**config.mk**
```make
export PLATFORM = asap7
export DESIGN_NAME = write_ptr
export DESIGN_NICKNAME = d
export VERILOG_FILES = /design/src/rtl/write_ptr.sv
export SDC_FILE = /design/constraint.sdc
export NUM_CORES = 1
export LEC_CHECK = 0
export BUFFER_PORTS_ARGS = -buffer_cell BUFx2_ASAP7_75t_R
export CORE_MARGIN = 1
export CORE_UTILIZATION = 40
export CORNER = BC
export CTS_CLUSTER_DIAMETER = 10
export CTS_CLUSTER_SIZE = 12
export DETAILED_ROUTE_END_ITERATION = 7
export PLACE_DENSITY_LB_ADDON = 0.1
export SLEW_MARGIN = 20
export SYNTH_ARGS = -nofsm -noshare
export SYNTH_HDL_FRONTEND = slang
export SYNTH_SLANG_ARGS = --single-unit
```
**constraint.sdc**
```tcl
# times in ps, capacitances in fF
create_clock -name clk_i -period 700 [get_ports clk_i]
set_input_delay 210 -clock clk_i [delete_from_list [all_inputs] [get_ports clk_i]]
set_output_delay 210 -clock clk_i [all_outputs]
set_load 2 [all_outputs]
```
**src/rtl/write_ptr.sv**
```systemverilog
// Write-side pointer and flag controller of a dual-clock FIFO.
// Owns the binary/Gray write pointer and derives full, almost-full, level and overflow from the synchronised read pointer.
module write_ptr #(
  parameter int unsigned ADDR_SIZE = 8,
  parameter int unsigned AF_THRESH = 2**ADDR_SIZE - 4
) (
  input  logic                 clk_i,
  input  logic                 rst_i,
  input  logic [ADDR_SIZE:0]   rd_ptr_i,
  input  logic                 inc_i,
  input  logic                 clr_ovf_i,
  output logic [ADDR_SIZE:0]   ptr_o,
  output logic [ADDR_SIZE-1:0] addr_o,
  output logic                 we_o,
  output logic                 fifo_full_o,
  output logic                 almost_full_o,
  output logic [ADDR_SIZE:0]   level_o,
  output logic                 overflow_o
);

  localparam int unsigned PW = ADDR_SIZE + 1;
  localparam logic [PW-1:0] AF_LVL = PW'(AF_THRESH);

  logic [PW-1:0] r_bin_cnt;
  logic [PW-1:0] r_gray_cnt;
  logic [PW-1:0] r_rq1;
  logic [PW-1:0] r_rq2;
  logic          r_overflow;

  logic [PW-1:0] w_bin_n;
  logic [PW-1:0] w_gray_n;
  logic [PW-1:0] w_rbin;
  logic [PW-1:0] w_full_cmp;
  logic          w_full;
  logic          w_accept;
  logic          w_reject;
  logic [PW-1:0] w_level;

  function automatic logic [PW-1:0] gray2bin(input logic [PW-1:0] g);
    logic [PW-1:0] b;
    b = g;
    for (int i = PW - 2; i >= 0; i--) begin
      b[i] = b[i+1] ^ g[i];
    end
    return b;
  endfunction

  // Full when the write pointer is exactly one lap ahead of the synchronised read pointer.
  assign w_full_cmp = {~r_rq2[ADDR_SIZE:ADDR_SIZE-1], r_rq2[ADDR_SIZE-2:0]};
  assign w_full     = (r_gray_cnt == w_full_cmp);
  assign w_accept   = inc_i & ~w_full;
  assign w_reject   = inc_i & w_full;

  assign w_bin_n  = r_bin_cnt + PW'(w_accept);
  assign w_gray_n = (w_bin_n >> 1) ^ w_bin_n;

  // Level uses the stale read pointer, so it can only over-report occupancy.
  assign w_rbin  = gray2bin(r_rq2);
  assign w_level = r_bin_cnt - w_rbin;

  // Pointer state, two-flop read-pointer synchroniser and sticky overflow.
  always_ff @(posedge clk_i or negedge rst_i) begin
    if (!rst_i) begin
      r_bin_cnt  <= '0;
      r_gray_cnt <= '0;
      r_rq1      <= '0;
      r_rq2      <= '0;
      r_overflow <= 1'b0;
    end else begin
      r_bin_cnt  <= w_bin_n;
      r_gray_cnt <= w_gray_n;
      r_rq1      <= rd_ptr_i;
      r_rq2      <= r_rq1;
      if (w_reject) begin
        r_overflow <= 1'b1;
      end else if (clr_ovf_i) begin
        r_overflow <= 1'b0;
      end
    end
  end

  assign ptr_o         = r_gray_cnt;
  assign addr_o        = r_bin_cnt[ADDR_SIZE-1:0];
  assign we_o          = w_accept;
  assign fifo_full_o   = w_full;
  assign level_o       = w_level;
  assign almost_full_o = (w_level >= AF_LVL);
  assign overflow_o    = r_overflow;

endmodule

```
======== Yosys cells after proc, flatten, opt, wreduce, memory -nomap -nowiden ========
Cells that the tools add are included.
Widths: inputs -> output; s select.
cells by class
  bitwise gates (word level) .............. 13
  order comparisons ....................... 1
  add/subtract/negate cells ............... 2
  reduce and logical (&&, ||, !) cells .... 1
  equal/unequal tests ..................... 1
  multiplexer cells ....................... 2
operators with widths
  operator            number
  $add 9x1->9         1
  $eq 9x9->1          1
  $ge 9x8->1 const B  1
  $sub 9x9->9         1
  $xor 8x9->9         1
  $xor 1x1->1         8
  $and 1x1->1         2
  $mux 1              2
  $not 2->2           1
  $reduce_bool 2->1   1
  $not 1->1           1
storage, ports and cells
  word-level logic and storage cells ...... 25
  flip-flop bits (word level) ............. 37
  output and inout port bits .............. 30

======== Logic depth before layout (Yosys ltp) ========
Gate-level depths: netlist of the first run.
  word-level depth ........................ 10
  mapped depth ............................ 16
  depth with buffers taken out ............ 15

======== Worst setup path before layout of the first run ========
Ideal clock, no wire load.
  kind .................................... register -> output
  start ................................... register r_rq2[8]
  end ..................................... output port almost_full_o
  stages on the path, launching flop included .. 17
  slack ................................... 81.1 ps
  buffers on the path ..................... 1
  arrival ................................. 408.9 ps
  cell sequence ........................... DFFASRHQNx1 > XOR2x2 > XNOR2x2 > XNOR2x1 > XNOR2x2 > XNOR2x2 > AND2x2 > FAx1 > NAND2x1 > OA21x2 > OA21x2 > AOI22x1 > OR4x1 > AO211x2 > OA211x2 > BUFx3 > AO31x2
on the way
  longest elaborated chain between the ends .. 10
ends and longest elaborated chain
  element                   RTL line  source
  from (decl)               27        logic [PW-1:0] r_rq2;
  from (signal assigned)    73        r_rq2 <= r_rq1;
  $xor 1x1->1 (8 in a row)  43        b[i] = b[i+1] ^ g[i];
  $sub 9x9->9 (*)           59        assign w_level = r_bin_cnt - w_rbin;
  via level_o[8]            17        output logic [ADDR_SIZE:0] level_o,
  $ge 9x8->1 (*)            87        assign almost_full_o = (w_level >= AF_LVL);
  to (decl)                 16        output logic almost_full_o,
The timed path passes the listed nets; every way through them passes the cells marked *.

======== Worst setup path in the final report of the first run ========
  start ................................... register r_rq2[8]
  end ..................................... output port almost_full_o
on the way
  longest elaborated chain between the ends .. 10
ends and longest elaborated chain
  element                   RTL line
  $xor 1x1->1 (8 in a row)  43
  $sub 9x9->9 (*)           59
  $ge 9x8->1 (*)            87
Mark *: on every way between the ends. The rest lies on a longest branch, timed or not.

==> results_dict.tcl, run 1 <==
set metrics [dict create \
    grtUsageTotal_pct 5.47 \
    drive_above_1_share_pct 44.3 \
    n_fill_cell 437 \
    clock-sinks 36 \
    final-instance-count-excl-fill 346 \
    die_w_um 10.9 \
    synth_area_leaders "DFFASRHQNx1 43%, XNOR2x2 18%, INVx1 4.8%, AND2x2 2.7%, AO21x1 2.7%" \
    synth_adder_area_share_pct 1.05 \
    synth_top_area_cell "DFFASRHQNx1" \
    hp-class "reg2reg" \
    cts_hold_buf 0 \
    synth_comb_area_leader "XOR/XNOR gates" \
    synth_area_um2 31.8 \
    die_h_um 10.9 \
    final.min_clock_period_ps 681 \
    path_delay_family "XOR/XNOR gates" \
    core-area_um2 76.5 \
    maxSlewHeadroom_pct 64.4 \
    grt_overflow 0 \
    final-setup-viol-count 0 \
    synth-xor-area-share_pct 21.3 \
    dp.cells 338 \
    postCtsSetupBuffers 0 \
    antenna_cells 0 \
    status "finished clean" \
    drtIter0Drc 39 \
    leakage_nw 20.2 \
    vias_per_cell 5.52 \
    critical_path.cell_chain "XOR2x2 -> XNOR2x2 -> XNOR2x1 -> XNOR2x2 -> XNOR2x2 -> AND2x2 -> FAx1 -> NAND2x1 -> OA21x2 -> OA21x2 -> AOI22x1 -> OR4x1 -> AO211x2 -> OA211x2 -> AO31x2 -> BUFx2" \
    postSynthAreaPerCell_um2 0.156 \
    drv_cap 0 \
    gp_congestion 0.545 \
    cp.required_ps 490 \
    power_mw 0.501 \
    clock_skew_ps 3.82 \
    seq_area_frac_synth_pct 42.9 \
    hold_viol 0 \
    synthCells 204 \
    start_util_pct 41.6 \
    rsz0062_at_grt "false" \
    antenna_left 0 \
    portBuffers 42 \
    crit_fanout 6 \
    grt_first_pass_wirelength_um 834 \
    io_pins 43 \
    setup_tns_ps 0 \
    arrival_ps 471 \
    period_share_pct 97.2 \
    grt_pass1_vias 1782 \
    synthDistinctLibCells 37 \
    p_per_area_nw_per_um2 13000 \
    cts_resized 0 \
    synth_compound_area_share_pct 13.4 \
    drt_wl_total_um 521 \
    endpoint_kind "primary output" \
    worst-path-buf-inv 1 \
    dieArea_um2 119 \
    drc 0 \
    cp_slowest_cell "DFFASRHQNx1" \
    cts_buffers 5 \
    fmaxAchievable_mhz 1470 \
    start_kind "register" \
    nNetsFinal 295 \
    clock_latency_ps 39 \
    cts_tree "done" \
    clockBufferDepth 2 \
    wl_per_cell_um 1.51 \
    rows 32 \
    ir_worst_vdd_v 0.00301 \
    ys_warn_count 1 \
    slowest_delay_ps 50 \
    synth_top_area_share_pct 42.9 \
    drv_slew 0 \
    dp_hpwl_um 433 \
    htree_levels 2 \
    ys_ff_latch 36 \
    dr.pass1.iters 3 \
    worstMarginPinSlew_ps 114 \
    clkSlewWorstSetupHoldPaths_ps 27 \
    clock-root-buffer "BUFx2" \
    synthSimpleGateAreaFrac_pct 14.5 \
    grt_max_degree 37 \
    vias 1910 \
    worstSetupPathType "reg2out" \
    cpMostUsedCell "XNOR2x2" \
    area_growth_pct 20.9 \
]
[cell usage after synthesis]
master / number
OR5x1: 1
AND2x2: 10
AND5x2: 1
AOI22x1: 1
INVx2: 1
OA21x2: 4
AND3x1: 1
NOR2x1: 9
AND3x4: 1
AOI21x1: 2
MAJx2: 1
OR3x1: 5
AO21x1: 10
XNOR2x1: 3
FAx1: 1
AO21x2: 1
OA22x2: 2
XNOR2x2: 35
BUFx3: 3
OA31x2: 1
OR4x1: 2
NAND3x1: 2
OA211x2: 2
AO211x2: 2
INVx1: 35
OR2x4: 2
AO221x1: 1
XOR2x2: 4
AO31x2: 1
BUFx2: 4
DFFASRHQNx1: 36
OR2x2: 7
OAI22x1: 2
NAND2x1: 5
AO22x1: 3
OAI21x1: 2
TIEHIx1: 1
[cell usage in the layout (no fill, tap or decap), drive strengths merged, types with 3 or more instances in the layout]
| cell type | instances |
|---|---|
| TIEHI | 36 |
| OA21 | 4 |
| AO21 | 11 |
| BUF | 48 |
| AO22 | 3 |
| OR2 | 9 |
| OR3 | 5 |
| NOR2 | 9 |
| XOR2 | 4 |
| DFFASRHQN | 36 |
| XNOR2 | 38 |
| AND2 | 10 |
| INV | 38 |
| NAND2 | 5 |
[stage by stage]
step / hold slack [ps] / setup WS, ps / instance area (um2) / utilization, %
floorplan: 30.8 / 81.1 / 33.4 / -
global placement: 30.9 / 71.0 / 37.7 / 49.3
detailed placement: 31.3 / 64.5 / 37.7 / 49.3
CTS: 28.2 / 18.5 / 38.5 / 50.3
global route: 28.6 / 4.48 / 38.5 / 50.3
finish: 28.4 / 19.5 / 38.5 / 50.3
[routing by layer]
layer | global-route usage, % | vias up | wire length (um) | part of all wire, %
M1 | - | 750 | - | -
M2 | 12.6 | 1058 | 223 | 43
M3 | 10.2 | 82 | 238 | 46
M4 | 2.33 | 20 | 40 | 7.7
M5 | 1.79 | 0 | 18 | 3.5
M6 | 0 | 0 | 0 | 0
M7 | 0 | - | 0 | 0
[kinds of logic after synthesis]
family	count (synthesis)
AND/OR/NAND/NOR	46
buffers and inverters	43
XOR/XNOR	42
flip-flops	36
AO/OA/AOI/OAI	34
adder cells (fa/ha/maj)	2
other	1
[worst reg2reg max path, stage by stage (launching register included)]
cell	delay, ps
DFFASRHQNx1	60
XOR2x2	32
OR3x1	12
OR3x1	12
OR3x1	17
NAND2x1	15
OR5x1	45
OR3x1	31
AND2x2	20
XNOR2x2	21
[path summary, 6_finish.rpt]
| check | from | end | slack, ps | cells past startpoint |
|---|---|---|---|---|
| worst max-delay path | r_rq2[8] | almost_full_o | 19 | 16 |
| worst min-delay path | r_rq1[1] | r_rq2[1] | 28 | 1 |
| worst max register to register | r_rq2[2] | ptr_o[7] | 423 | 9 |
| worst min register to register | r_rq1[1] | r_rq2[1] | 28 | 1 |
| max in group asynchronous | rst_i | ptr_o[5] | 488 | 1 |
| min in group asynchronous | rst_i | r_rq1[2] | 186 | 1 |
[power by group]
part | internal [mW] | switching [mW] | leakage [nW]
Combinational | 0.184 | 0.139 | 15.4
Clock | 0.0211 | 0.0278 | 0.560
Sequential | 0.0988 | 0.0307 | 4.29
Total | 0.303 | 0.198 | 20.2
[state kept, by name, summed over array words and instances (netlist names)]
register and flops:
overflow_o 1, ptr_o 8, r_bin_cnt 9, r_rq1 9, r_rq2 9
[layout make-up]
type	count	area [um2]	area share, %
timing repair buffer	42	3.06	7.95
sequential	36	13.6	35.5
clock buffer	6	0.598	1.55
tap	64	1.87	4.85
inverter	36	1.59	4.13
multi-input combinational	124	16.0	41.6
tie	36	1.57	4.09
clock inverter	2	0.160	0.417
No activity file was read; power rests on OpenSTA's default activity.
==> run 2, diff against run 1 <==
Settings changed: CORE_UTILIZATION 40 to 50.
==> run 2 against run 1 <==
  * Combinational power is essentially flat
  * Core utilization rose by 12 points
  * Flip-flop and latch count stayed put
  * Design area up 0.19%
  * Clock-buffer cell count stayed put
  * Critical path type unchanged
  * Largest cell class unchanged
  * Highest routed layer unchanged
==> results_dict.tcl, run 2 (synthesis gave the netlist of run 1 again) <==
set metrics [dict create \
    rr_endpoint "ptr_o[7]" \
    reg.largest.list "r_bin_cnt (9), r_rq1 (9), r_rq2 (9)" \
    p_per_area_nw_per_um2 13000 \
    final_core_util_pct 62.0 \
    nNetsFinal 295 \
    wl_m4_um 51 \
    dieArea_um2 99.6 \
    grtUsageTotal_pct 6.60 \
    cts_tree "done" \
    start_util_pct 51.2 \
    drc 0 \
    endpoint_kind "primary output" \
    crit_fanout 6 \
    wl_per_cell_um 1.47 \
    crit_start "r_rq2[8]" \
    layout_common_cells "47 x BUFx2, 36 x DFFASRHQNx1, 36 x TIEHIx1" \
    arrival_ps 472 \
    vias_per_cell 5.57 \
    drv_slew 0 \
    clock-sinks 36 \
    ir_worst_vdd_v 0.00274 \
    crit_path_end "almost_full_o" \
    period_share_pct 97.4 \
    rows 29 \
    final-setup-viol-count 0 \
    rsz0062_at_grt "false" \
    worstMarginPinSlew_ps 119 \
    gp_congestion 0.564 \
    antenna_left 0 \
    die_w_um 9.98 \
    busiest_layer "M2" \
    cp.required_ps 490 \
    grt_max_degree 37 \
    hold_viol 0 \
    grt_pass1_vias 1837 \
    grt_use_m4_pct 2.83 \
    grt_use_m2_pct 14.1 \
    mostFrequentLayoutCell "BUFx2" \
    postCtsSetupBuffers 0 \
    start_kind "register" \
    r2r_cells 9 \
    core-area_um2 62.2 \
    route.m3.wl_um 239 \
    die_h_um 9.98 \
    drv_cap 0 \
    vias 1893 \
    clockBufferDepth 2 \
    fmaxAchievable_mhz 1470 \
    r2r_start "r_rq2[2]" \
    antenna_cells 0 \
    drtIter0Drc 23 \
    dr.pass1.iters 3 \
    cts_resized 0 \
    clock-root-buffer "BUFx2" \
    io_pins 43 \
    grt_first_pass_wirelength_um 830 \
    grt_overflow 0 \
    cts_buffers 5 \
    maxSlewHeadroom_pct 62.8 \
    grt_use_m3_pct 13.1 \
    worstSetupPathType "reg2out" \
    area_growth_pct 21.2 \
    portBuffers 42 \
    clkSlewWorstSetupHoldPaths_ps 28 \
    clock_latency_ps 39 \
    clock_skew_ps 3.45 \
    htree_levels 2 \
    final.min_clock_period_ps 682 \
    wl_m2_um 193 \
    timing.reg2reg.setup_slack_ps 422 \
    status "finished clean" \
    drt_wl_total_um 501 \
    cts_hold_buf 0 \
    leakage_nw 20.3 \
    hp-class "reg2reg" \
    drive_above_1_share_pct 44.3 \
    setup_tns_ps 0 \
    dp_hpwl_um 414 \
]
==> run 2: critical path, stage by stage, from the launching register on <==
cell	delay, ps
DFFASRHQNx1	50
XOR2x2	37
XNOR2x2	36
XNOR2x1	22
XNOR2x2	33
XNOR2x2	23
AND2x2	17
FAx1	30
NAND2x1	23
OA21x2	19
OA21x2	20
AOI22x1	13
OR4x1	33
AO211x2	18
OA211x2	26
AO31x2	15
BUFx2	14
==> run 2: worst min path at each step <==
stage                  start        to  cells past startpoint
global placement    r_rq1[5]  r_rq2[5]                      1
detailed placement  r_rq1[3]  r_rq2[3]                      1
finish              r_rq1[2]  r_rq2[2]                      1
CTS                 r_rq1[2]  r_rq2[2]                      1
floorplan           r_rq1[0]  r_rq2[0]                      1
global route        r_rq1[2]  r_rq2[2]                      1
==> run 2: power breakdown <==
part           switching (mW)  internal, mW  total [mW]
Clock                  0.0294        0.0218      0.0512
Combinational           0.139         0.184       0.322
Sequential             0.0303        0.0988       0.129
==> run 2: cell type report <==
type | count | area, um2
inverters | 36 | 1.59
well taps | 58 | 1.69
clock buffers | 6 | 0.598
clock inverters | 2 | 0.408
fillers | 363 | 23.6
flip-flops and latches | 36 | 13.6
tie cells | 36 | 1.57
multi-input cells | 124 | 16.0
repair buffers | 42 | 3.06
==> run 2: metal layers <==
metal / up-vias / part of all wire, %
M1: 752 / -
M2: 1028 / 39
M3: 92 / 48
M4: 21 / 10
M5: 0 / 3.2
M6: 0 / 0
M7: - / 0
==> run 2: metrics by stage <==
| step | power, mW | cell area, um2 | setup slack, ps | hold WS (ps) | instances |
|---|---|---|---|---|---|
| 6_report | 0.503 | 38.6 | 17.9 | 29.1 | 340 |
| 5_1_grt | 0.522 | 38.6 | 2.04 | 30.0 | 340 |
| 4_1_cts | 0.507 | 38.6 | 18.3 | 29.3 | 340 |
| 3_5_place_dp | 0.457 | 37.6 | 66.2 | 31.1 | 332 |
| 3_3_place_gp | 0.456 | 37.6 | 71.6 | 30.9 | 332 |
| 2_1_floorplan | 0.395 | 33.4 | 81.1 | 30.8 | 239 |
==> run 3, diff against run 2 <==
Settings changed: GPL_TIMING_DRIVEN set to 0.
==> run 3 against run 2 <==
  * Die area stayed put
  * Combinational power is 8.7% higher
  * Worst hold slack better by 0.084 ps
  * Via count is 3.4% higher
  * Non-clock buffer count is 11 higher
  * Clock skew is 0.20 ps lower
  * Power is 2.3% higher
  * Design area is 2.3% higher
  * Cell count is 3.2% higher
  * Clock-buffer cell count stayed put
  * Clock power is 1% lower
  * Core utilization is 1.5 points higher
  * Largest cell class unchanged
  * Highest routed layer unchanged
==> results_dict.tcl, run 3 (synthesis gave the netlist of run 1 again) <==
set metrics [dict create \
    clock_power_share_pct 9.8 \
    io_pins 43 \
    grtUsageTotal_pct 6.56 \
    drt_wl_total_um 495 \
    drc 0 \
    worstSetupPathType "reg2out" \
    clock_skew_ps 3.25 \
    clkSlewWorstSetupHoldPaths_ps 26 \
    p_per_area_nw_per_um2 13000 \
    final-instance-count-excl-fill 351 \
    grt_overflow 0 \
    portBuffers 42 \
    reg.largest.list "r_bin_cnt (9), r_rq1 (9), r_rq2 (9)" \
    drv_cap 0 \
    fmaxAchievable_mhz 1470 \
    p_comb_share_pct 68.2 \
    status "finished clean" \
    hp-class "reg2reg" \
    core-area_um2 62.2 \
    drive_above_1_share_pct 46.4 \
    dr.pass1.iters 2 \
    gp_congestion 0.510 \
    htree_levels 2 \
    place_area_um2 38.1 \
    grt_max_degree 37 \
    multi_input_area_um2 16.0 \
    cts_hold_buf 0 \
    worstMarginPinSlew_ps 117 \
    wl_per_cell_um 1.41 \
    nNetsFinal 306 \
    sw_frac_of_total_pct 38.8 \
    ir_worst_vdd_v 0.00236 \
    cts_tree "done" \
    cts_resized 0 \
    vias_per_cell 5.58 \
    antenna_left 0 \
    start_kind "register" \
    antenna_cells 0 \
    rsz0062_at_grt "false" \
    cts_buffers 5 \
    area_growth_pct 24.0 \
    finalInstanceArea_um2 39.5 \
    final_core_util_pct 63.5 \
    p_switching_mw 0.199 \
    leakage_nw 20.9 \
    final.min_clock_period_ps 682 \
    final-setup-viol-count 0 \
    grt_first_pass_wirelength_um 823 \
    start_util_pct 51.2 \
    crit_fanout 6 \
    route.m3.wl_um 244 \
    drv_slew 0 \
    clock-root-buffer "BUFx2" \
    vias 1957 \
    grt_pass1_vias 1889 \
    mostFrequentLayoutCell "BUFx2" \
    drtIter0Drc 21 \
    arrival_ps 472 \
    p_int_mw 0.315 \
    die_w_um 9.98 \
    clockBufferDepth 2 \
    setup_tns_ps 0 \
    rows 29 \
    clock_latency_ps 39 \
    endpoint_kind "primary output" \
    hold_viol 0 \
    dieArea_um2 99.6 \
    maxSlewHeadroom_pct 63.3 \
    register_area_um2 13.6 \
    die_h_um 9.98 \
    dp_hpwl_um 401 \
    dp.cells 339 \
    n_fill_cell 364 \
    wl_m4_um 41 \
    period_share_pct 97.5 \
    wl_m2_um 189 \
    layout_common_cells "51 x BUFx2, 36 x DFFASRHQNx1, 36 x TIEHIx1" \
    clock-sinks 36 \
    p_seq_share_pct 22.0 \
    cp.required_ps 490 \
]
## run 3: final timing paths
check,cells after the start,slack [ps],startpoint,to
max,17,18,r_rq2[6],almost_full_o
min,1,29,r_rq1[3],r_rq2[3]
max reg2reg,10,420,r_rq2[7],ptr_o[6]
min in group asynchronous,1,186,rst_i,ptr_o[3]
min reg2reg,1,29,r_rq1[3],r_rq2[3]
max in group asynchronous,1,487,rst_i,ptr_o[1]
## run 3: power by group through the flow
stage	combinational [mW]	clock [mW]	sequential, mW
2_1_floorplan	0.281	0	0.113
6_report	0.350	0.0505	0.113
5_1_grt	0.365	0.0531	0.114
4_1_cts	0.351	0.0515	0.113
3_5_place_dp	0.350	0	0.116
3_3_place_gp	0.348	0	0.115
## run 3: layout make-up
cell class	count	area share (%)
Sequential cell	36	34.6
Tie cell	36	3.99
Clock buffer	6	1.51
Inverter	36	4.03
Buffer	7	1.40
Tap cell	58	4.29
Timing Repair Buffer	46	8.64
Clock inverter	2	1.03
Multi-Input combinational cell	124	40.5
## run 3: repair_timing
action                                  4_1_cts  5_1_grt
endpoints found under the hold margin         0        0
setup buffers                                 0        4
endpoints found under the setup margin        0        1
## run 3: routing by layer
metal,GRT usage [%],vias up,share of wire [%]
M1,-,771,-
M2,13.6,1080,38
M3,13.4,84,49
M4,2.67,22,8.3
M5,2.36,0,4.0
M6,0,0,0
M7,0,-,0
## run 3: critical path, cell delays in order (launching register included)
cell and delay (ps):
DFFASRHQNx1 57, XNOR2x2 30, XNOR2x2 29, XNOR2x1 24
XNOR2x2 32, XNOR2x2 23, AND2x2 18, FAx1 30
NAND2x1 19, OA21x2 18, OA21x2 20, AOI22x1 13
OR4x1 33, AO211x2 18, OA211x2 24, BUFx3 14
AO31x2 14, BUFx2 14
## run 3: per-stage QoR
step	worst slack [ps]	hold slack [ps]	total power, mW
4_1_cts	2.13	29.2	0.516
2_1_floorplan	81.1	30.8	0.395
6_report	17.7	29.2	0.514
3_3_place_gp	51.4	30.9	0.464
5_1_grt	5.65	30.0	0.533
3_5_place_dp	49.9	31.1	0.466
